===== src/rtl/mcu_system_top.sv =====
// UART1 -> 4-entry FIFO -> UART0 bridge with RS-485 driver enable and status word.
// Define SPI_MIRROR_EN to also mirror every forwarded byte onto the SPI master (SS0).
//   RX state | meaning
//   IDLE     | waiting for a falling edge on synced RXD1
//   START    | half-bit wait, re-check start bit
//   DATA     | sampling 8 data bits LSB first at mid-bit
//   STOP     | sampling stop bit, push or flag framing error
module mcu_system_top #(
    parameter int BIT_CYCLES = 64
) (
    input  logic        HCLK,
    input  logic        HRESETn,
    input  logic        RXD1,
    output logic        RTS1,
    output logic        TXD1,
    output logic        TXD1_EN,
    input  logic        CTS1,
    output logic        TXD0,
    output logic        TXD0_EN,
    input  logic        CTS0,
    input  logic        RXD0,
    output logic        RTS0,
    input  logic        EXTIN,
    output logic        MOSI,
    output logic        SCK,
    input  logic        MISO,
    output logic        SS0,
    output logic        SS1,
    output logic        SS2,
    output logic        SS3,
    output logic [15:0] SYSTEM_OUT
);
    localparam int TW = $clog2(BIT_CYCLES);
    localparam logic [TW-1:0] FULL_BIT = TW'(BIT_CYCLES - 1);
    localparam logic [TW-1:0] HALF_BIT = TW'(BIT_CYCLES / 2 - 1);

    typedef enum logic [1:0] {RX_IDLE, RX_START, RX_DATA, RX_STOP} rx_state_t;

    logic unused_inputs;
    assign unused_inputs = ^{CTS1, RXD0, MISO};

    assign TXD1    = 1'b1;
    assign TXD1_EN = 1'b0;
    assign RTS0    = 1'b0;
    assign SS1     = 1'b1;
    assign SS2     = 1'b1;
    assign SS3     = 1'b1;

    logic rxd_meta, rxd_sync, rxd_prev;
    logic cts_meta, cts_sync, ext_meta, ext_sync;

    always_ff @(posedge HCLK) begin
        if (HRESETn) begin
            rxd_meta <= 1'b1;
            rxd_sync <= 1'b1;
            rxd_prev <= 1'b1;
            cts_meta <= 1'b0;
            cts_sync <= 1'b0;
            ext_meta <= 1'b0;
            ext_sync <= 1'b0;
        end else begin
            rxd_meta <= RXD1;
            rxd_sync <= rxd_meta;
            rxd_prev <= rxd_sync;
            cts_meta <= CTS0;
            cts_sync <= cts_meta;
            ext_meta <= EXTIN;
            ext_sync <= ext_meta;
        end
    end

    rx_state_t       rx_state;
    logic [TW-1:0]   rx_timer;
    logic [2:0]      rx_bit;
    logic [7:0]      rx_shreg;
    logic            ferr;
    logic            rx_push;

    assign rx_push = (rx_state == RX_STOP) && (rx_timer == '0) && rxd_sync;

    always_ff @(posedge HCLK) begin
        if (HRESETn) begin
            rx_state <= RX_IDLE;
            rx_timer <= '0;
            rx_bit   <= '0;
            rx_shreg <= '0;
            ferr     <= 1'b0;
        end else begin
            case (rx_state)
                RX_IDLE: begin
                    if (rxd_prev && !rxd_sync) begin
                        rx_state <= RX_START;
                        rx_timer <= HALF_BIT;
                    end
                end
                RX_START: begin
                    if (rx_timer == '0) begin
                        rx_state <= rxd_sync ? RX_IDLE : RX_DATA;
                        rx_timer <= FULL_BIT;
                        rx_bit   <= '0;
                    end else begin
                        rx_timer <= rx_timer - 1'b1;
                    end
                end
                RX_DATA: begin
                    if (rx_timer == '0) begin
                        rx_shreg <= {rxd_sync, rx_shreg[7:1]};
                        rx_timer <= FULL_BIT;
                        if (rx_bit == 3'd7) rx_state <= RX_STOP;
                        else                rx_bit   <= rx_bit + 1'b1;
                    end else begin
                        rx_timer <= rx_timer - 1'b1;
                    end
                end
                default: begin
                    if (rx_timer == '0) begin
                        rx_state <= RX_IDLE;
                        if (!rxd_sync) ferr <= 1'b1;
                    end else begin
                        rx_timer <= rx_timer - 1'b1;
                    end
                end
            endcase
        end
    end

    logic [7:0] fifo_mem [4];
    logic [1:0] wr_ptr, rd_ptr;
    logic [2:0] fifo_count;
    logic [7:0] last_byte;
    logic       ovf;
    logic       fifo_full, push_ok, pop, tx_idle, spi_idle;

    assign fifo_full = (fifo_count == 3'd4);
    assign push_ok   = rx_push && !fifo_full;
    assign pop       = (fifo_count != 3'd0) && cts_sync && ext_sync && tx_idle && spi_idle;

    always_ff @(posedge HCLK) begin
        if (push_ok) fifo_mem[wr_ptr] <= rx_shreg;
    end

    always_ff @(posedge HCLK) begin
        if (HRESETn) begin
            wr_ptr     <= '0;
            rd_ptr     <= '0;
            fifo_count <= '0;
            last_byte  <= '0;
            ovf        <= 1'b0;
        end else begin
            if (push_ok) wr_ptr <= wr_ptr + 1'b1;
            if (pop)     rd_ptr <= rd_ptr + 1'b1;
            case ({push_ok, pop})
                2'b10:   fifo_count <= fifo_count + 1'b1;
                2'b01:   fifo_count <= fifo_count - 1'b1;
                default: fifo_count <= fifo_count;
            endcase
            if (rx_push) last_byte <= rx_shreg;
            if (rx_push && fifo_full) ovf <= 1'b1;
        end
    end

    // The stop-bit's last cycle counts as idle so back-to-back frames stay exactly 10 bits.
    logic          tx_busy, txd0_q, txd0_en_q;
    logic [TW-1:0] tx_timer;
    logic [3:0]    tx_bit;
    logic [8:0]    tx_shreg;

    assign tx_idle = !tx_busy || ((tx_timer == '0) && (tx_bit == 4'd9));

    always_ff @(posedge HCLK) begin
        if (HRESETn) begin
            tx_busy   <= 1'b0;
            txd0_q    <= 1'b1;
            txd0_en_q <= 1'b0;
            tx_timer  <= '0;
            tx_bit    <= '0;
            tx_shreg  <= '0;
        end else if (pop) begin
            tx_busy   <= 1'b1;
            txd0_q    <= 1'b0;
            txd0_en_q <= 1'b1;
            tx_timer  <= FULL_BIT;
            tx_bit    <= '0;
            tx_shreg  <= {1'b1, fifo_mem[rd_ptr]};
        end else if (tx_busy) begin
            if (tx_timer == '0) begin
                if (tx_bit == 4'd9) begin
                    tx_busy   <= 1'b0;
                    txd0_q    <= 1'b1;
                    txd0_en_q <= 1'b0;
                end else begin
                    txd0_q   <= tx_shreg[0];
                    tx_shreg <= {1'b1, tx_shreg[8:1]};
                    tx_bit   <= tx_bit + 1'b1;
                    tx_timer <= FULL_BIT;
                end
            end else begin
                tx_timer <= tx_timer - 1'b1;
            end
        end
    end

    assign TXD0    = txd0_q;
    assign TXD0_EN = txd0_en_q;

`ifdef SPI_MIRROR_EN
    // spi_cnt counts cycles since SS0 fell: SCK high on cnt[1], MOSI shifts on each fall.
    logic       spi_busy, spi_sck, spi_mosi, spi_ss;
    logic [5:0] spi_cnt, spi_cnt_nxt;
    logic [7:0] spi_shreg;

    assign spi_cnt_nxt = spi_cnt + 6'd1;
    assign spi_idle    = !spi_busy;

    always_ff @(posedge HCLK) begin
        if (HRESETn) begin
            spi_busy  <= 1'b0;
            spi_sck   <= 1'b0;
            spi_mosi  <= 1'b0;
            spi_ss    <= 1'b1;
            spi_cnt   <= '0;
            spi_shreg <= '0;
        end else if (pop) begin
            spi_busy  <= 1'b1;
            spi_ss    <= 1'b0;
            spi_sck   <= 1'b0;
            spi_mosi  <= fifo_mem[rd_ptr][7];
            spi_shreg <= {fifo_mem[rd_ptr][6:0], 1'b0};
            spi_cnt   <= '0;
        end else if (spi_busy) begin
            spi_cnt <= spi_cnt_nxt;
            spi_sck <= (spi_cnt_nxt < 6'd32) && spi_cnt_nxt[1];
            if ((spi_cnt_nxt[1:0] == 2'b00) && (spi_cnt_nxt < 6'd32)) begin
                spi_mosi  <= spi_shreg[7];
                spi_shreg <= {spi_shreg[6:0], 1'b0};
            end
            if (spi_cnt_nxt == 6'd34) begin
                spi_busy <= 1'b0;
                spi_ss   <= 1'b1;
                spi_mosi <= 1'b0;
            end
        end
    end

    assign SCK  = spi_sck;
    assign MOSI = spi_mosi;
    assign SS0  = spi_ss;
`else
    assign spi_idle = 1'b1;
    assign SCK      = 1'b0;
    assign MOSI     = 1'b0;
    assign SS0      = 1'b1;
`endif

    logic        rts1_q;
    logic [15:0] sys_q;

    always_ff @(posedge HCLK) begin
        if (HRESETn) begin
            rts1_q <= 1'b0;
            sys_q  <= '0;
        end else begin
            rts1_q <= (fifo_count < 3'd4);
            sys_q  <= {last_byte, ovf, ferr, 1'b0, fifo_count, tx_busy, ext_sync};
        end
    end

    assign RTS1       = rts1_q;
    assign SYSTEM_OUT = sys_q;

endmodule


===== config.mk =====
export PLATFORM = ihp-sg13g2
export DESIGN_NAME = mcu_system_top
export DESIGN_NICKNAME = d
export VERILOG_FILES = /design/src/rtl/mcu_system_top.sv
export SDC_FILE = /design/constraint.sdc
export NUM_CORES = 1
export LEC_CHECK = 0
export ABC_AREA = 1
export BUFFER_PORTS_ARGS = -buffer_cell sg13g2_buf_2
export CORE_MARGIN = 25
export CORE_UTILIZATION = 59
export CTS_CLUSTER_DIAMETER = 60
export CTS_CLUSTER_SIZE = 4
export DETAILED_ROUTE_END_ITERATION = 10
export MAX_ROUTING_LAYER = Metal4
export PLACE_DENSITY = 0.9
export SLEW_MARGIN = 5
export SYNTH_ARGS = -nofsm -noshare
export SYNTH_HDL_FRONTEND = slang
export SYNTH_SLANG_ARGS = --single-unit
export TNS_END_PERCENT = 100

===== constraint.sdc =====
create_clock -name HCLK -period 1.7 [get_ports HCLK]
set_input_delay 0.17 -clock HCLK [delete_from_list [all_inputs] [get_ports HCLK]]
set_output_delay 0.17 -clock HCLK [all_outputs]
set_load 0.05 [all_outputs]

### Word-level counts from Yosys, hierarchy flattened

Memories as Yosys holds them, arrays and structs flattened. A register that Yosys moved wholly into a read port is not among the register bits.
Index checks and enable logic that the tools add are counted.
Widths: inputs -> output; s select.

* register bits after elaboration: 82
* bits in writable memories: 32
* bits of input ports: 8
* output and inout bits: 28
* logic and storage cells: 131
* memories kept: 1

* add/sub/neg operators: 8
* order comparisons: 1
* eq/ne operators: 16
* mux-type cells: 40
* bitwise operators: 3
* reductions and logical operators: 36

Memory list
* fifo_mem: depth 4, bits a word 8, read ports 1, clocked after memory_dff 1, write ports 1, RTL line 127 `logic [7:0] fifo_mem [4];`

Operator list (count)
* $mux 6: 7
* $mux 9: 4
* $mux 2: 8
* $mux 1: 14
* $logic_not 6->1: 2
* $ne 2x2->1 const B: 6
* $pmux 3 s2: 2
* $pmux 6 s2: 1
* $reduce_and 3->1: 4
* $reduce_bool 2->1: 6
* $sub 6x1->6 const B: 2
* $logic_and 1x1->1: 9
* $mux 3: 3
* $reduce_and 2->1: 4
* $add 3x1->3 const B: 2
* $eq 2x2->1 const B: 3
* $eq 3x3->1 const B: 2
* $pmux 2 s3: 1
* $reduce_and 5->1: 1
* $add 2x1->2 const B: 2
* $add 4x1->4 const B: 1
* $eq 2x1->1 const B: 2
* $eq 4x4->1 const B: 1
* $reduce_and 4->1: 1
* other kinds (11): 16

### Longest topological paths before layout

Gate-level depths: netlist (run 1).

* depth in word-level cells: 6
* gate-level depth with buffers: 10

### Worst setup path after synthesis (run 1)

No wires, ideal clock.

* path kind: flip-flop to flip-flop
* start point: register rx_timer[0]
* end point: memory fifo_mem[0][1]
* library setup time: 0.127 ns
* arrival time: 1.142 ns
* setup slack: 0.431 ns
* cell stages (with the launch flop): 10
* path buffers: 2
* period minus slack after synthesis: 1.269 ns
* cells stage by stage: dfrbpq_1 nor2_2 nand4_1 nor3_2 nand2_2 nor2b_2 nand3_1 buf_4 buf_4 o21ai_1

* cells in the longest elaborated chain, start to end: 6

RTL lines
* start: declaration: RTL line 73 `logic [TW-1:0] rx_timer;`
* start signal: assignment: RTL line 102 `rx_timer <= rx_timer - 1'b1;`
* start signal: assignment: RTL line 112 `rx_timer <= rx_timer - 1'b1;`
* start signal: assignment: RTL line 120 `rx_timer <= rx_timer - 1'b1;`
* $logic_not 6->1: RTL line 79 `assign rx_push = (rx_state == RX_STOP) && (rx_timer == '0) && rxd_sync;`
* $logic_and 1x1->1 (2 in a row): RTL line 79
* $logic_and 1x1->1: RTL line 135 `assign push_ok = rx_push && !fifo_full;`
* $mux 1: RTL line 139 `if (push_ok) fifo_mem[wr_ptr] <= rx_shreg;`
* $mux 1 (not written as such): RTL line 139
* end: declaration: RTL line 127

No other way between the ends.

### Final worst setup path (run 1)

* start point: register rx_timer[0]
* end point: memory fifo_mem[2][1]

Same word-level chain as after synthesis.

==> results.json, run 1 <==
{
  "synthTopCellsByArea": "dfrbpq_1, nand2_1, o21ai_1",
  "grt_pass1_wl_mm": 35.9,
  "wl_metal3_mm": 9.64,
  "cp-start-kind": "register",
  "cts-root-buf": "buf_4",
  "n_antenna_cell": 0,
  "synth.area.mux_share_pct": 0,
  "slew_violations": 0,
  "syn_area_sq_um": 9110,
  "boundaryPins": 36,
  "drtAntennaViolNets": 0,
  "route.metal4.wl_mm": 4.92,
  "power.share.combinational_pct": 5.5,
  "cts_tree": "done",
  "vias_per_cell": 6.89,
  "dieHeight_microns": 174,
  "drt-initial-drc-count": 717,
  "drive_gt1_share_pct": 11.8,
  "grt_overflow": 0,
  "status": "finished, violations left",
  "p_per_area_nw_per_um2": 579,
  "hpwl_mm": 11.9,
  "fanout_violations": 1,
  "critPathKind": "register to register",
  "yosys_warnings": 1,
  "min_path_type": "input port to register",
  "place.gp.congestion": 0.612,
  "synth_cells": 537,
  "drt-total-wl_mm": 26.0,
  "final_nets": 761,
  "synth_compound_area_share_pct": 15.3,
  "grt_pass1_vias": 4889,
  "swShare_pct": 20.2,
  "totalPowerFinal_mw": 6.55,
  "p_seq_share_pct": 57.4,
  "hold_violations": 0,
  "vias": 5263,
  "ir_worst_vdd_mv": 9.02,
  "fp.coreArea_sq_um": 15000,
  "layout_commonest_cell": "tiehi",
  "cp-end-kind": "register",
  "clk_pin_slew_worst_paths_ns": 0.04,
  "leakage_nw": 321,
  "critPathMaxFanout": 6,
  "antenna_found_initial": 0,
  "layout_common_cells": "tiehi, dfrbpq_1, nand2_1",
  "synth_top_area_cell": "dfrbpq_1",
  "die_area_sq_um": 30400,
  "htree_num_levels": 5,
  "synth.distinct_cells": 26,
  "pwr-share-clk_pct": 37.0,
  "arrival_ns": 1.93,
  "cts_buffer_depth": 3,
  "wirelength_metal2_mm": 11.4,
  "synth_comb_area_leader": "simple AND/OR/NAND/NOR gates",
  "grt.total_usage_pct": 14.5,
  "final_core_util_pct": 75.5,
  "place_inst": 688,
  "initial_utilization_pct": 60.8,
  "syn_to_final_growth_pct": 24.1,
  "cts_sinks": 115,
  "post-place-ws_ns": 0.131,
  "wl_per_cell_microns": 34.0,
  "timing.final.crit_share_pct": 97.3,
  "maxSlewHeadroom_pct": 86.6,
  "syn_avg_cell_area_sq_um": 17.0,
  "insertion_delay_ns": 0.45,
  "setup_slack_ns": 0.0464,
  "drtPass1Iterations": 5,
  "top_layer": "Metal4",
  "grt_max_degree": 17,
  "yosysTopAreaCellShare_pct": 61.8,
  "numCtsBuffers": 49,
  "port_buffers": 22,
  "ys_ff_latch": 115,
  "fillers": 493,
  "tightest_slew_ns": 0.336,
  "drc": 0,
  "ys_seq_area_share_pct": 61.8,
  "fin_setup_tns_ns": 0,
  "netSwitchingPower_mw": 1.32,
  "synthXorXnorAreaFrac_pct": 0.319,
  "max_cap_violations": 0,
  "min_period_ns": 1.65,
  "final_cell_count_no_fill": 764,
  "internal_power_mw": 5.23,
  "rows": 32,
  "yosys.area_share.simple_pct": 15.8,
  "violations": "fanout limit",
  "fmax_mhz": 605,
  "die_w_microns": 174,
  "cp.required_ns": 1.98,
  "setup_viol": 0,
  "fin_worst_skew_ns": 0.0210,
  "taps": 0
}
[cell families (layout without fill, tap and decap cells)]
family,after synthesis,in the layout
and+or+nand+nor,182,182
AOI/OAI and AO/OA,148,148
DFF,115,115
buffers and inverters,88,192
other,2,125
xor gates and xnor gates,2,2
[through the flow]
| stage | area [sq um] | hold slack [ns] |
|---|---|---|
| 2_1_floorplan | 10000 | 0.246 |
| 5_1_grt | 11300 | 0.261 |
| 3_3_place_gp | 10200 | 0.248 |
| 3_5_place_dp | 10200 | 0.253 |
| 4_1_cts | 11200 | 0.264 |
| 6_report | 11300 | 0.278 |
[path summary, 6_finish.rpt]
path | depth (start not counted) | slack (ns) | endpoint | startpoint
worst max-delay path | 9 | 0.05 | fifo_mem[2][1] | rx_timer[0]
worst min-delay path | 3 | 0.28 | cts_meta | CTS0
worst max register to register | 9 | 0.05 | fifo_mem[2][1] | rx_timer[0]
worst min register to register | 1 | 0.28 | ext_sync | ext_meta
[synth_stat cells]
cell type / instances
buf_4: 6
nand4_1: 4
a21oi_1: 63
a221oi_1: 4
nor2_1: 47
a22oi_1: 17
dfrbpq_1: 115
xnor2_1: 2
nand2_2: 2
o21ai_1: 64
nor3_2: 1
nor3_1: 12
inv_1: 53
buf_1: 27
nand2_1: 86
tielo: 1
buf_8: 1
inv_2: 1
nand2b_1: 6
tiehi: 1
nor2_2: 2
nand3_1: 7
and2_1: 2
nor2b_1: 10
nor4_1: 2
nor2b_2: 1
[metal layers]
metal | vias up | track usage (%)
Metal3 | 639 | 13.2
Metal1 | 2189 | -
Metal2 | 2435 | 27.5
Metal5 | - | -
Metal4 | 0 | 3.06
[critical path: stages, from the launching register on]
cell and delay, ns:
dfrbpq_1 0.21, nor2_2 0.08, nand4_1 0.10, buf_2 0.12, nor3_2 0.16, nand2_2 0.11
nor2b_2 0.11, nand3_1 0.22, buf_1 0.21, o21ai_1 0.18
[power groups by stage]
stage,combinational (mW),clock (mW),sequential (mW)
finish,0.363,2.43,3.76
global placement,0.255,0,3.79
global route,0.393,2.52,3.77
floorplan,0.215,0,3.80
detailed placement,0.270,0,3.80
CTS,0.291,2.31,3.76
[layout make-up]
| class | instances | area, sq um | share of cell area [%] |
|---|---|---|---|
| flip-flops and latches | 115 | 5630 | 49.8 |
| clock buffers | 49 | 856 | 7.57 |
| inverters | 54 | 298 | 2.63 |
| repair buffers | 76 | 673 | 5.95 |
| multi-input cells | 332 | 2870 | 25.4 |
| tie cells | 125 | 907 | 8.02 |
| clock inverters | 13 | 70.8 | 0.626 |
[repair_timing]
item | in CTS | in global routing
hold buffers | 4 | 0
setup buffers | 0 | 10
hold endpoints to repair | 4 | 0
setup endpoints to repair | 8 | 54
pin swaps | 0 | 3
gates cloned | 0 | 0
gates resized for setup | 1 | 2
[sequential cells by signal, indices dropped and copies added (netlist names), 2 cells and up, named ones only]
name        cells
SYSTEM_OUT     15
fifo_count      3
fifo_mem       32
last_byte       8
rd_ptr          2
rx_bit          3
rx_shreg        8
rx_state        2
rx_timer        6
tx_bit          4
tx_shreg        9
tx_timer        6
wr_ptr          2
(Power assumes the default switching activity.)
==> inputs of run 2 (changes only) <==
--- a/config.mk
+++ b/config.mk
@@ -8,12 +8,12 @@
 export ABC_AREA = 1
 export BUFFER_PORTS_ARGS = -buffer_cell sg13g2_buf_2
 export CORE_MARGIN = 25
-export CORE_UTILIZATION = 59
+export CORE_UTILIZATION = 30
 export CTS_CLUSTER_DIAMETER = 60
 export CTS_CLUSTER_SIZE = 4
 export DETAILED_ROUTE_END_ITERATION = 10
 export MAX_ROUTING_LAYER = Metal4
-export PLACE_DENSITY = 0.9
+export PLACE_DENSITY = 0.54
 export SLEW_MARGIN = 5
 export SYNTH_ARGS = -nofsm -noshare
 export SYNTH_HDL_FRONTEND = slang
==> run 2 against run 1 <==
Compared with the run above:
- the flow still finishes with violations (fanout limit)
- sequential share of layout area fell by 2.2 points
- power rose by 21%
- routed wire length fell by 43%
- critical path type unchanged
- critical endpoint is now fifo_mem[1][5]
- largest power group is now clock
- highest routed layer unchanged
==> results.json, run 2 (same netlist as run 1, synthesis figures left out) <==
{
  "min_path_type": "register to register",
  "largest-register": "fifo_mem",
  "slew_violations": 0,
  "critPathMaxFanout": 8,
  "p_per_area_nw_per_um2": 671,
  "hpwl_mm": 10.9,
  "grt_max_degree": 17,
  "timing.final.crit_share_pct": 88.4,
  "cts_buffer_depth": 3,
  "min_period_ns": 1.50,
  "route.metal4.wl_microns": 145,
  "grt_overflow": 0,
  "taps": 0,
  "final_nets": 752,
  "grt.total_usage_pct": 5.66,
  "worst_hold_slack_ns": 0.255,
  "drc": 0,
  "syn_to_final_growth_pct": 30.0,
  "drt-total-wl_mm": 14.8,
  "port_buffers": 22,
  "fin_setup_tns_ns": 0,
  "tightest_slew_ns": 0.286,
  "drt-initial-drc-count": 149,
  "grt_pass1_vias": 4013,
  "clk_pin_slew_worst_paths_ns": 0.02,
  "layout_common_cells": "tiehi, dfrbpq_1, nand2_1",
  "status": "finished, violations left",
  "cts-root-buf": "buf_8",
  "fillers": 1842,
  "fanout_violations": 1,
  "arrival_ns": 1.73,
  "n_antenna_cell": 0,
  "cts_tree": "done",
  "hold_violations": 0,
  "r2r_setup_slack_ns": 0.20,
  "initial_utilization_pct": 30.8,
  "vias_per_cell": 5.10,
  "wl_per_cell_microns": 19.6,
  "leakage_nw": 1170,
  "critPathKind": "register to register",
  "fmax_mhz": 666,
  "die_area_sq_um": 50300,
  "rows": 45,
  "cp-end-kind": "register",
  "place.gp.congestion": 0.581,
  "boundaryPins": 36,
  "fin_worst_skew_ns": 0.00734,
  "dieHeight_microns": 224,
  "totalPowerFinal_mw": 7.95,
  "grt_setup_unrepaired": "false",
  "setup.worst_path.start": "rx_timer[0]",
  "rr_endpoint": "fifo_mem[1][5]",
  "r2r-start": "rx_timer[0]",
  "grt_pass1_wl_mm": 24.7,
  "drtAntennaViolNets": 0,
  "insertion_delay_ns": 0.36,
  "setup_viol": 0,
  "post_cts_resized": 0,
  "violations": "fanout limit",
  "drive_gt1_share_pct": 10.7,
  "wirelength_metal2_mm": 8.27,
  "die_w_microns": 224,
  "cts_sinks": 115,
  "htree_num_levels": 5,
  "cp-start-kind": "register",
  "wl_metal3_mm": 6.41,
  "fp.coreArea_sq_um": 29600,
  "final_core_util_pct": 40.1,
  "drtPass1Iterations": 4,
  "numCtsBuffers": 49,
  "layout_commonest_cell": "tiehi",
  "max_cap_violations": 0,
  "ir_worst_vdd_mv": 14.4,
  "crit_end": "fifo_mem[1][5]",
  "top_layer": "Metal4",
  "maxSlewHeadroom_pct": 88.6,
  "vias": 3851,
  "reg2reg_depth": 8,
  "antenna_found_initial": 0,
  "largest_reg_flops": 32,
  "cp.required_ns": 1.93
}
run 2: cell types whose count changed in the layout (fill, tap and decap cells not counted), sizes merged:
| cell | delta |
|---|---|
| buf | -9 |
run 2: cell type report:
class / count / area (sq um) / share of cell area (%)
inverters: 54 / 296 / 2.50
multi-input cells: 332 / 2860 / 24.2
flip-flops and latches: 115 / 5630 / 47.5
tie cells: 125 / 907 / 7.66
clock buffers: 49 / 1500 / 12.7
repair buffers: 67 / 573 / 4.84
clock inverters: 13 / 70.8 / 0.597
run 2: critical path, stage by stage, from the launching register on:
cell and delay (ns):
dfrbpq_1 0.20, nor2_2 0.08, nand4_1 0.22, nor4_1 0.23, nand2_1 0.17, nor2_2 0.12
nand2_2 0.10, buf_1 0.15, o21ai_1 0.11
run 2: how the worst min path moves through the flow:
stage | startpoint | to | cells past startpoint
after CTS | ext_meta | ext_sync | 1
after floorplan | cts_meta | cts_sync | 1
after detailed placement | ext_meta | ext_sync | 1
after global placement | cts_meta | cts_sync | 1
final | cts_meta | cts_sync | 1
after global routing | ext_meta | ext_sync | 1
run 2: timing repair:
item	CTS	global route
setup buffers	0	0
hold buffers	4	0
hold endpoints to repair	5	0
setup endpoints to repair	0	0
run 2: metal layers:
layer   vias to the layer above  track usage (%)
Metal2                     1667             10.2
Metal1                     2163                -
Metal4                        0                0
Metal3                       21             6.54
Metal5                        -                -
run 2: stage by stage:
stage          instance area, sq um  setup slack [ns]  instances
2_1_floorplan                 10000             0.431        660
3_3_place_gp                  10200             0.231        689
3_5_place_dp                  10200             0.198        689
4_1_cts                       11800             0.191        755
5_1_grt                       11800            0.0138        755
6_report                      11800             0.198        755
run 2: power breakdown:
part | internal [mW] | switching, mW | total [mW]
Clock | 2.80 | 1.09 | 3.89
Sequential | 3.74 | 0.0271 | 3.77
Combinational | 0.0780 | 0.211 | 0.289
